--- src/rtl/cp0_unit_pkg.sv ---
// Shared CP0 definitions: controller op codes, register indices, bit positions, FSM states.
package cp0_unit_pkg;

    localparam logic [1:0] EXE_CP_NONE  = 2'b00;
    localparam logic [1:0] EXE_CP_STORE = 2'b01;
    localparam logic [1:0] EXE_CP0_ERET = 2'b10;

    localparam logic [4:0] CP0_REG_COUNT   = 5'd9;
    localparam logic [4:0] CP0_REG_COMPARE = 5'd11;
    localparam logic [4:0] CP0_REG_STATUS  = 5'd12;
    localparam logic [4:0] CP0_REG_CAUSE   = 5'd13;
    localparam logic [4:0] CP0_REG_EPC     = 5'd14;
    localparam logic [4:0] CP0_REG_EHBR    = 5'd15;

    localparam int BIT_IE  = 0;
    localparam int BIT_IP0 = 8;
    localparam int BIT_IPT = 15;

    typedef enum logic {
        ST_IDLE    = 1'b0,
        ST_HANDLER = 1'b1
    } cp0_state_e;

endpackage

--- src/rtl/cp0_unit_irq_sync.sv ---
// cp0_irq_sync: two-flop synchronizer for the async interrupt level, followed by a
// rising-edge detector producing a single-cycle pulse in the clk domain.
module cp0_irq_sync (
    input  logic clk,
    input  logic rst_n,
    input  logic irq_i,
    output logic edge_o
);

    logic meta_q;
    logic sync_q;
    logic prev_q;

    always_ff @(posedge clk or negedge rst_n) begin
        if (!rst_n) begin
            meta_q <= 1'b0;
            sync_q <= 1'b0;
            prev_q <= 1'b0;
        end else begin
            meta_q <= irq_i;
            sync_q <= meta_q;
            prev_q <= sync_q;
        end
    end

    assign edge_o = sync_q & ~prev_q;

endmodule

--- src/rtl/cp0_unit.sv ---
// CP0: STATUS/CAUSE/EPC/EHBR, interrupt entry and ERET redirect. Optional Count/Compare
// timer interrupt is built when CP0_TIMER_EN is defined.
//   state      | meaning
//   ST_IDLE    | normal execution, interrupts may be taken
//   ST_HANDLER | inside handler, waiting for ERET
module cp0_unit
    import cp0_unit_pkg::*;
#(
    parameter logic [31:0] EHBR_RESET = 32'h0000_0000
) (
    input  logic        clk,
    input  logic        rst_n,
    input  logic        en,
    input  logic [1:0]  oper,
    input  logic [4:0]  addr_r,
    output logic [31:0] data_r,
    input  logic [4:0]  addr_w,
    input  logic [31:0] data_w,
    input  logic [31:0] ret_addr,
    input  logic        ret_valid,
    input  logic        ir_in,
    output logic        jump_en,
    output logic [31:0] jump_addr,
    output logic        in_handler
);

    cp0_state_e  state_q, state_d;
    logic        ie_q, ie_d;
    logic        pend_q, pend_d;
    logic [31:0] epc_q, epc_d;
    logic [31:0] ehbr_q, ehbr_d;
    logic        jump_en_q, jump_en_d;
    logic [31:0] jump_addr_q, jump_addr_d;

    logic        ir_edge;
    logic        tpend;
    logic        is_store;
    logic        is_eret;
    logic        take;
    logic [31:0] cause;

    cp0_irq_sync u_irq_sync (
        .clk    (clk),
        .rst_n  (rst_n),
        .irq_i  (ir_in),
        .edge_o (ir_edge)
    );

    assign is_store = en && (oper == EXE_CP_STORE);
    assign is_eret  = en && (oper == EXE_CP0_ERET);
    assign take     = (pend_q | tpend) & ie_q & ret_valid & en
                    & (state_q == ST_IDLE) & (oper != EXE_CP0_ERET);

`ifdef CP0_TIMER_EN
    logic [31:0] count_q, count_d;
    logic [31:0] compare_q, compare_d;
    logic        tpend_q, tpend_d;

    always_comb begin
        count_d   = count_q + {31'b0, en};
        compare_d = compare_q;
        tpend_d   = tpend_q | (en && (count_q == compare_q));
        if (is_store && addr_w == CP0_REG_COUNT) begin
            count_d = data_w;
        end
        if (is_store && addr_w == CP0_REG_COMPARE) begin
            compare_d = data_w;
            tpend_d   = 1'b0;
        end
    end

    always_ff @(posedge clk or negedge rst_n) begin
        if (!rst_n) begin
            count_q   <= 32'h0;
            compare_q <= 32'h0;
            tpend_q   <= 1'b0;
        end else begin
            count_q   <= count_d;
            compare_q <= compare_d;
            tpend_q   <= tpend_d;
        end
    end

    assign tpend = tpend_q;
`else
    assign tpend = 1'b0;
`endif

    always_comb begin
        state_d     = state_q;
        ie_d        = ie_q;
        epc_d       = epc_q;
        ehbr_d      = ehbr_q;
        jump_en_d   = 1'b0;
        jump_addr_d = jump_addr_q;

        if (is_store) begin
            case (addr_w)
                CP0_REG_STATUS: ie_d   = data_w[BIT_IE];
                CP0_REG_EPC:    epc_d  = data_w;
                CP0_REG_EHBR:   ehbr_d = data_w;
                default: ;
            endcase
        end

        // ERET wins over a take; a take overrides any same-cycle MTC0 to IE/EPC.
        if (is_eret) begin
            ie_d        = 1'b1;
            state_d     = ST_IDLE;
            jump_en_d   = 1'b1;
            jump_addr_d = epc_q;
        end else if (take) begin
            ie_d        = 1'b0;
            epc_d       = ret_addr;
            state_d     = ST_HANDLER;
            jump_en_d   = 1'b1;
            jump_addr_d = ehbr_q;
        end

        pend_d = (pend_q & ~take) | ir_edge;
    end

    always_ff @(posedge clk or negedge rst_n) begin
        if (!rst_n) begin
            state_q     <= ST_IDLE;
            ie_q        <= 1'b0;
            pend_q      <= 1'b0;
            epc_q       <= 32'h0;
            ehbr_q      <= EHBR_RESET;
            jump_en_q   <= 1'b0;
            jump_addr_q <= 32'h0;
        end else begin
            state_q     <= state_d;
            ie_q        <= ie_d;
            pend_q      <= pend_d;
            epc_q       <= epc_d;
            ehbr_q      <= ehbr_d;
            jump_en_q   <= jump_en_d;
            jump_addr_q <= jump_addr_d;
        end
    end

    always_comb begin
        cause          = 32'h0;
        cause[BIT_IP0] = pend_q;
        cause[BIT_IPT] = tpend;
    end

    always_comb begin
        data_r = 32'h0;
        case (addr_r)
            CP0_REG_STATUS: data_r = {31'b0, ie_q};
            CP0_REG_CAUSE:  data_r = cause;
            CP0_REG_EPC:    data_r = epc_q;
            CP0_REG_EHBR:   data_r = ehbr_q;
`ifdef CP0_TIMER_EN
            CP0_REG_COUNT:   data_r = count_q;
            CP0_REG_COMPARE: data_r = compare_q;
`endif
            default: ;
        endcase
    end

    assign jump_en    = jump_en_q;
    assign jump_addr  = jump_addr_q;
    assign in_handler = (state_q == ST_HANDLER);

endmodule
--- config.mk ---
export PLATFORM = asap7
export DESIGN_NAME = cp0_unit
export DESIGN_NICKNAME = d
export VERILOG_FILES = /design/src/rtl/cp0_unit_pkg.sv /design/src/rtl/cp0_unit_irq_sync.sv /design/src/rtl/cp0_unit.sv
export SDC_FILE = /design/constraint.sdc
export NUM_CORES = 1
export LEC_CHECK = 0
export ABC_AREA = 1
export BUFFER_PORTS_ARGS = -buffer_cell BUFx2_ASAP7_75t_R
export CAP_MARGIN = 20
export CORE_MARGIN = 1
export CORE_UTILIZATION = 52
export CORNER = TC
export DETAILED_ROUTE_END_ITERATION = 7
export PLACE_DENSITY = 0.87
export SLEW_MARGIN = 20
export SYNTH_ARGS = -nofsm -noshare
export SYNTH_HDL_FRONTEND = slang
export SYNTH_SLANG_ARGS = --single-unit
--- constraint.sdc ---
# times in ps, capacitances in fF
create_clock -name clk -period 230 [get_ports clk]
set_input_delay 23 -clock clk [delete_from_list [all_inputs] [get_ports clk]]
set_output_delay 23 -clock clk [all_outputs]
set_load 1 [all_outputs]
==> results of run 1 <==
[critical path, delay by kind of cell (launching register included)]
kind,cells,cell delay (ps)
DFF,1,69
and+or+nand+nor,5,104
buffers and inverters,2,60
[cell families after synthesis]
family | Yosys count
other | 1
AOI/OAI and AO/OA | 165
and+or+nand+nor | 231
buffers and inverters | 224
DFF | 103
[sequential cells by signal (all words and copies together), names as in the netlist]
register	cells
u_irq_sync.meta_q	1
u_irq_sync.prev_q	1
jump_en	1
pend_q	1
in_handler	1
ehbr_q	32
epc_q	32
u_irq_sync.sync_q	1
jump_addr	32
ie_q	1
[final timing paths]
| kind | from | end |
|---|---|---|
| max | ie_q$_DFFE_PN0P_ | epc_q[22]$_DFF_PN0_ |
| min | en | jump_en$_DFF_PN0_ |
| max reg2reg | ie_q$_DFFE_PN0P_ | epc_q[22]$_DFF_PN0_ |
| min reg2reg | u_irq_sync.meta_q$_DFF_PN0_ | u_irq_sync.sync_q$_DFF_PN0_ |
| max in group asynchronous | rst_n | epc_q[9]$_DFF_PN0_ |
| min in group asynchronous | rst_n | jump_addr[22]$_DFFE_PN0P_ |
[per-layer routing]
layer,vias to the layer above,track usage
M4,94,0.03625
M2,4360,0.2759
M5,0,0.03354
M1,2914,-
M3,676,0.2718
M6,0,0
M7,-,0
[synthesized netlist by cell type, drive strengths merged]
cell type  instances  area [um2]
AO22               1      0.1312
AND2               3      0.2624
OAI22             30       4.374
TIEHI              1     0.04374
NOR3              32       5.132
NOR2              16       1.516
AOI21             66       7.698
NAND3             69       11.20
OAI21             35       4.082
AND3               5      0.4374
AOI22             32       4.666
NAND2            106       9.390
INV              176       7.757
AO21               1     0.08748
DFFASRHQN        103       39.05
BUF               48       3.907
[metrics by stage]
stage	setup TNS, ps	instances	hold slack [ps]	instance area [um2]
floorplan	-785.6	826	1.837	104.8
global placement	-109.0	1068	28.51	119.3
detailed placement	-350.6	1068	28.50	119.3
CTS	-425.3	1204	0.09542	135.4
global route	-1384	1206	3.282	138.5
finish	-785.4	1206	4.782	138.5
[power by group]
group	leakage (uW)	switching (uW)	total [uW]	internal (uW)
logic	0.0874	658	1170	512
clock network	0.00285	175	351	177
registers	0.0184	123	904	781
[timing repair]
item                       CTS  global route
resized for setup           73            36
hold buffers               101             2
pin swaps                   43            43
setup endpoints to repair   64            68
cloned                       7             0
setup buffers               12             1
hold endpoints to repair    94             2
[layout make-up]
class,count,area share
Tie cell,103,0.03254
Clock buffer,16,0.01558
Timing Repair inverter,1,0.0005265
Timing Repair Buffer,311,0.2034
Inverter,176,0.05644
Tap cell,100,0.02106
Sequential cell,103,0.2820
Multi-Input combinational cell,396,0.3884
==> results.cfg, run 1 <==
[timing]
max_freq_mhz = 3934
period_minus_slack_ps = 254.2
hold_viol_final = 0
finalMaxSlewViolations = 0
fin_skew_ps = 4.577
min_period_over_period = 1.105
slew_headroom = 0.5597
worstMarginPinSlew_ps = 140.9
setup-violations-final = 68
rsz0062_at_grt = yes
layout_setup_ws_ps = -24.19

[die]
rows = 50
ios = 147
die_area_um2 = 251.2
dieHeight_um = 15.85
core_area_um2 = 185.9
die_x_um = 15.85
start_util = 0.5365

[placement]
gp_congestion = 0.5525
dp_hpwl_um = 1693
portBuffers = 146
pre_cts_slack_ps = -15.61

[route]
topRoutingLayerUsed = M5
drt_iter0_markers = 114
wire_per_inst_um = 2.119
wl_m3_um = 1338
wl_m4_um = 376
drtPass1Iterations = 4
num_vias = 8044
postRouteAntennaNets = 0
wirelength_um = 2556
wl_m2_um = 754
viasPerCell = 6.670
drc = 0

[worst_hold_path]
hold_path_depth = 4
min_path_type = input pin to flip-flop

[final_layout]
drive_above_1_share = 0.3580
n_fill_cell = 756
multi_input_area_um2 = 53.79
fin_util = 0.7449
layout_commonest_cell = BUFx2
syn_to_final_growth_pct = 38.85
mostFrequentLayoutCells = 247 x BUFx2, 171 x INVx1, 103 x DFFASRHQNx1, 103 x TIEHIx1, 72 x NAND2x1
seqCellArea_um2 = 39.05
nets = 1182
num_antenna_cells = 0

[critical_path]
worstPathRequired_ps = 280
start_kind = flip-flop
critical_path_class = flip-flop to flip-flop
reg2reg_depth = 7
critPathMaxFanout = 8
cp_cell_sequence = NOR2x1 > NAND2x2 > NOR2x2 > INVx5 > BUFx12f > NAND3x2 > NAND2x1
arrival_ps = 304
cpMaxStageDelayCell = DFFASRHQNx1
worstSetupEndpointType = flip-flop
max_stage_delay_ps = 69
rrSetupSlack_ps = -24

[logic_synthesis]
yosys.area_share.adder = 0
synth_comb_area_leader = simple AND/OR/NAND/NOR gates
synth_compound_area_frac = 0.2110
yosysUniqueCellTypes = 23
syn_area_um2 = 99.73
seq_area_frac_synth = 0.3915
yosys_warnings = 1
ys_ff_latch = 103
synth.avg_cell_area_um2 = 0.1377
synth_xor_area_frac = 0
synth-simple-area-share = 0.2801
synth_cells = 724

[outcome]
violations = negative setup slack
status = complete, but fails checks

[global_route]
grt_remaining_overflow = 0
track_usage = 0.1270
grt_pass1_vias = 7664
grt_pass1_wl_um = 3971
grt_max_degree = 29

[clocking]
clkTransAtPathRegs_ps = 29
h-tree-depth = 3
cts_tree = built
clock_latency_ps = 67
clock-root-buffer = BUFx4
cts_sinks = 103
clk_path_buf_depth = 2
cts-buffers-inserted = 9

[power]
power.density_nw_per_um2 = 17520
p_leak_uw = 0.1086
max-vdd-ir-drop_v = 0.005324
p_total_uw = 2426

[flow_run]
maxCapViolations = 0
No activity file was read; power rests on OpenSTA's default activity.
==> inputs of run 2 (changes only) <==
--- a/config.mk
+++ b/config.mk
@@ -8,6 +8,7 @@
 export ABC_AREA = 1
 export BUFFER_PORTS_ARGS = -buffer_cell BUFx2_ASAP7_75t_R
 export CAP_MARGIN = 20
+export CORE_ASPECT_RATIO = 0.7
 export CORE_MARGIN = 1
 export CORE_UTILIZATION = 52
 export CORNER = TC
==> results.cfg, run 2 (same netlist as run 1, synthesis figures left out) <==
[clocking]
cts-buffers-inserted = 9
cts_sinks = 103
clock_latency_ps = 69
clkTransAtPathRegs_ps = 33
clock-root-buffer = BUFx4
clk_path_buf_depth = 2
h-tree-depth = 3
cts_tree = built

[critical_path]
worstSetupEndpointType = flip-flop
rr_endpoint = jump_addr[26]$_DFFE_PN0P_
reg2reg_from = ie_q$_DFFE_PN0P_
worstPathRequired_ps = 279
critPathMaxFanout = 7
rrSetupSlack_ps = -28
reg2reg_depth = 9
critical_path_class = flip-flop to flip-flop
start_kind = flip-flop
arrival_ps = 307

[die]
start_util = 0.5322
die_area_um2 = 252.0
rows = 42
dieHeight_um = 13.59
core_area_um2 = 187.4
die_x_um = 18.55
ios = 147

[placement]
portBuffers = 146
gp_congestion = 0.5774
pre_cts_slack_ps = -8.750
dp_hpwl_um = 1714

[power]
power.density_nw_per_um2 = 17230
p_leak_uw = 0.1034
max-vdd-ir-drop_v = 0.01062

[global_route]
grt.m4_usage = 0.04635
grt_pass1_vias = 7596
grt_max_degree = 39
grt_remaining_overflow = 0
use_m3 = 0.2522
m2_usage = 0.2950
grt_pass1_wl_um = 4004
track_usage = 0.1272
grt-busiest-layer = M2

[timing]
hold_viol_final = 0
setup-violations-final = 70
finalMaxSlewViolations = 0
worstMarginPinSlew_ps = 95.42
max_freq_mhz = 3876
min_period_over_period = 1.122
period_minus_slack_ps = 258.0
slew_headroom = 0.7018
layout_setup_ws_ps = -28.02
rsz0062_at_grt = yes
fin_skew_ps = 6.080

[final_layout]
num_antenna_cells = 0
nets = 1169
mostFrequentLayoutCells = 246 x BUFx2, 171 x INVx1, 103 x DFFASRHQNx1, 103 x TIEHIx1, 75 x NAND2x1
n_fill_cell = 763
fin_util = 0.7204
syn_to_final_growth_pct = 35.37
drive_above_1_share = 0.3449
layout_commonest_cell = BUFx2

[route]
wirelength_um = 2550
drc = 0
viasPerCell = 6.864
num_vias = 8079
drtPass1Iterations = 4
drt_iter0_markers = 111
postRouteAntennaNets = 0
wire_per_inst_um = 2.167

[worst_hold_path]
min_path_type = input pin to flip-flop
hold_path_depth = 6
hold_end = epc_q[29]$_DFF_PN0_
worstHoldStart = data_w[29]

[outcome]
violations = negative setup slack
status = complete, but fails checks

[flow_run]
maxCapViolations = 0
[run 2: where the power goes]
group	total, uW	switching, uW	leakage [uW]	internal, uW
clock network	293	191	0.00200	102
logic	1130	646	0.0831	482
registers	904	124	0.0184	780
[run 2: worst max path at each step]
stage,slack (ps),from,end
floorplan,-14,in_handler$_DFFE_PN0P_,epc_q[10]$_DFF_PN0_
global placement,-6,ie_q$_DFFE_PN0P_,epc_q[10]$_DFF_PN0_
detailed placement,-9,pend_q$_DFF_PN0_,epc_q[23]$_DFF_PN0_
CTS,-25,ie_q$_DFFE_PN0P_,data_r[0]
global route,-35,ie_q$_DFFE_PN0P_,data_r[0]
finish,-28,ie_q$_DFFE_PN0P_,jump_addr[26]$_DFFE_PN0P_
[run 2: per-stage QoR]
step / instances / hold slack [ps] / area (um2) / TNS, ps / total power, uW
6_report: 1177 / 4.480 / 135.0 / -1563 / 2325
2_1_floorplan: 826 / 1.837 / 104.8 / -785.6 / 1603
4_1_cts: 1177 / 0.4300 / 134.3 / -1146 / 2303
5_1_grt: 1177 / 3.141 / 135.0 / -1955 / 2403
3_5_place_dp: 1046 / 28.64 / 118.4 / -232.4 / 1832
3_3_place_gp: 1046 / 28.45 / 118.4 / -106.3 / 1817
[run 2: worst max-delay path, cell delays in order, from the launching register on]
cell         delay (ps)
DFFASRHQNx1          71
BUFx3                26
NOR2x2               14
INVx2                12
NOR2x2               13
OAI21x1              17
BUFx6f               30
BUFx12f              25
NAND2x2              10
NAND2x1              11
[run 2: layout make-up]
cell class	instances	area, um2	area share
Sequential cell	103	39.05	0.2892
Clock buffer	10	1.123	0.008316
Multi-Input combinational cell	396	53.14	0.3937
Tap cell	84	2.449	0.01814
Inverter	176	7.815	0.05789
Timing Repair Buffer	299	26.39	0.1955
Clock inverter	6	0.5249	0.003888
Tie cell	103	4.505	0.03337
[run 2: routing by layer]
metal / share of wire / vias up / routed length [um]
M6: 0 / 0 / 0
M5: 0.032 / 0 / 81
M4: 0.19 / 96 / 481
M3: 0.47 / 811 / 1208
M2: 0.30 / 4279 / 777
M1: - / 2893 / -
M7: 0 / - / 0
[run 2: repair_timing]
| action | 4_1_cts | 5_1_grt |
|---|---|---|
| hold buffers | 103 | 0 |
| gates resized for setup | 78 | 15 |
| endpoints found under the hold margin | 88 | 0 |
| pin swaps | 50 | 41 |
| endpoints found under the setup margin | 67 | 77 |
| gates cloned | 6 | 0 |
| setup buffers | 6 | 2 |
==> inputs of run 3 (changes only) <==
--- a/config.mk
+++ b/config.mk
@@ -8,12 +8,14 @@
 export ABC_AREA = 1
 export BUFFER_PORTS_ARGS = -buffer_cell BUFx2_ASAP7_75t_R
 export CAP_MARGIN = 20
+export CELL_PAD_IN_SITES_DETAIL_PLACEMENT = 1
+export CELL_PAD_IN_SITES_GLOBAL_PLACEMENT = 1
 export CORE_ASPECT_RATIO = 0.7
 export CORE_MARGIN = 1
-export CORE_UTILIZATION = 52
+export CORE_UTILIZATION = 41
 export CORNER = TC
 export DETAILED_ROUTE_END_ITERATION = 7
-export PLACE_DENSITY = 0.87
+export PLACE_DENSITY = 0.86
 export SLEW_MARGIN = 20
 export SYNTH_ARGS = -nofsm -noshare
 export SYNTH_HDL_FRONTEND = slang
==> results.cfg, run 3 (same netlist as run 1, synthesis figures left out) <==
[timing]
min_period_over_period = 1.110
hold_viol_final = 0
slew_headroom = 0.6133
rsz0062_at_grt = yes
setup-violations-final = 69
layout_setup_ws_ps = -25.31
finalMaxSlewViolations = 0
fin_skew_ps = 4.537
max_freq_mhz = 3917
worstMarginPinSlew_ps = 123.7
period_minus_slack_ps = 255.3
finalSetupTns_ps = -1159

[critical_path]
arrival_ps = 305
critPathMaxFanout = 8
critPathBufInv = 4
start_kind = flip-flop
reg2reg_depth = 9
worstSetupEndpointType = flip-flop
max_stage_delay_ps = 69
worstPathRequired_ps = 280
crit_family = buffers and inverters
critical_path_class = flip-flop to flip-flop
cp.depth = 9
cpMaxStageDelayCell = DFFASRHQNx1
crit_top_cell = NOR2x2
cp_cell_sequence = BUFx3 > NOR2x2 > INVx2 > NOR2x2 > OAI21x1 > BUFx6f > BUFx12f > NAND2x2 > NAND2x1

[power]
seqPwrFrac = 0.383
p_leak_uw = 0.1071
p_int_uw = 1392
swShare = 0.4103
power_switching_uw = 968.9
pwr-share-clk = 0.123
max-vdd-ir-drop_v = 0.004659
combinationalPowerShare = 0.494
power.density_nw_per_um2 = 17340

[route]
drtPass1Iterations = 4
wirelength_um = 3010
drc = 0
viasPerCell = 6.895
drt_iter0_markers = 135
wire_per_inst_um = 2.500
postRouteAntennaNets = 0
num_vias = 8302

[global_route]
grt_pass1_wl_um = 4514
grt_remaining_overflow = 0
grt_max_degree = 33
grt_pass1_vias = 7899
track_usage = 0.1178

[clocking]
cts_tree = built
cts_sinks = 103
clk_path_buf_depth = 2
cts-buffers-inserted = 9
h-tree-depth = 3
clkTransAtPathRegs_ps = 30
clock-root-buffer = BUFx4
clock_latency_ps = 68

[die]
ios = 147
die_area_um2 = 310.6
die_x_um = 20.64
start_util = 0.4142
core_area_um2 = 240.7
rows = 48
dieHeight_um = 15.05

[placement]
gp_congestion = 0.5545
portBuffers = 146
place_inst = 1062
dp_hpwl_um = 1939
pre_cts_slack_ps = -11.34
place_area_um2 = 119.2

[final_layout]
num_antenna_cells = 0
design_area_um2 = 136.2
layout_commonest_cell = BUFx2
drive_above_1_share = 0.3457
stdcell_count = 1204
nets = 1184
syn_to_final_growth_pct = 36.55
n_fill_cell = 1680
mostFrequentLayoutCells = 249 x BUFx2, 170 x INVx1, 103 x DFFASRHQNx1, 103 x TIEHIx1, 74 x NAND2x1

[outcome]
violations = negative setup slack
status = complete, but fails checks

[flow_run]
maxCapViolations = 0

[worst_hold_path]
hold_path_depth = 6
min_path_type = input pin to flip-flop
[run 3: changes by cell type in the layout (fill, tap and decap cells not counted), moves of 3 or more]
cell     change
NAND3x2     -14
NAND3x1     +14
BUFx3        +8
BUFx2        +3
BUFx12f      +6
[run 3: layer usage]
metal,wire [um],vias to the layer above,GRT usage
M1,-,2933,-
M2,1082,4609,0.2836
M3,1460,671,0.2358
M4,391,89,0.03123
M5,76,0,0.02303
M6,0,0,0
M7,0,-,0
[run 3: what timing repair did]
item | in CTS | in global routing
setup buffers | 10 | 1
gates resized for setup | 86 | 13
cloned | 11 | 1
setup endpoints to repair | 68 | 82
hold buffers | 102 | 3
hold endpoints to repair | 92 | 7
pin swaps | 46 | 19
[run 3: layout make-up]
| cell class | instances | area [um2] | share of cell area |
|---|---|---|---|
| inverter | 176 | 7.829 | 0.05749 |
| multi-input combinational | 396 | 51.64 | 0.3792 |
| sequential | 103 | 39.05 | 0.2867 |
| tie | 103 | 4.505 | 0.03308 |
| timing repair buffer | 314 | 28.78 | 0.2113 |
| clock inverter | 5 | 0.3791 | 0.002784 |
| tap | 96 | 2.799 | 0.02056 |
| clock buffer | 11 | 1.196 | 0.008779 |
[run 3: power groups by stage]
| stage | Sequential [uW] | Clock [uW] | Combinational (uW) |
|---|---|---|---|
| 2_1_floorplan | 905 | 0 | 698 |
| 3_3_place_gp | 916 | 0 | 923 |
| 3_5_place_dp | 921 | 0 | 937 |
| 4_1_cts | 904 | 290 | 1140 |
| 5_1_grt | 916 | 306 | 1220 |
| 6_report | 905 | 289 | 1170 |
[run 3: final timing paths]
path                       slack (ps)                           to                         from
min reg2reg                        47  u_irq_sync.sync_q$_DFF_PN0_  u_irq_sync.meta_q$_DFF_PN0_
min                                 5           epc_q[2]$_DFF_PN0_                    data_w[2]
max reg2reg                       -25    jump_addr[26]$_DFFE_PN0P_             ie_q$_DFFE_PN0P_
max                               -25    jump_addr[26]$_DFFE_PN0P_             ie_q$_DFFE_PN0P_
max in group asynchronous         151        ehbr_q[5]$_DFFE_PN0P_                        rst_n
min in group asynchronous          17       ehbr_q[11]$_DFFE_PN0P_                        rst_n
[run 3: per-stage QoR]
step | total power [uW] | hold slack [ps] | util
floorplan | 1603 | 1.837 | -
global placement | 1839 | 28.53 | 0.4950
detailed placement | 1858 | 28.82 | 0.4950
CTS | 2332 | 0.2019 | 0.5607
global route | 2442 | 3.234 | 0.5656
finish | 2361 | 5.349 | 0.5656
[run 3: worst min-delay path: stages]
cell and delay (ps):
BUFx2 15, BUFx2 18, INVx1 8, AOI21x1 9, AOI21x1 10, NAND2x1 8
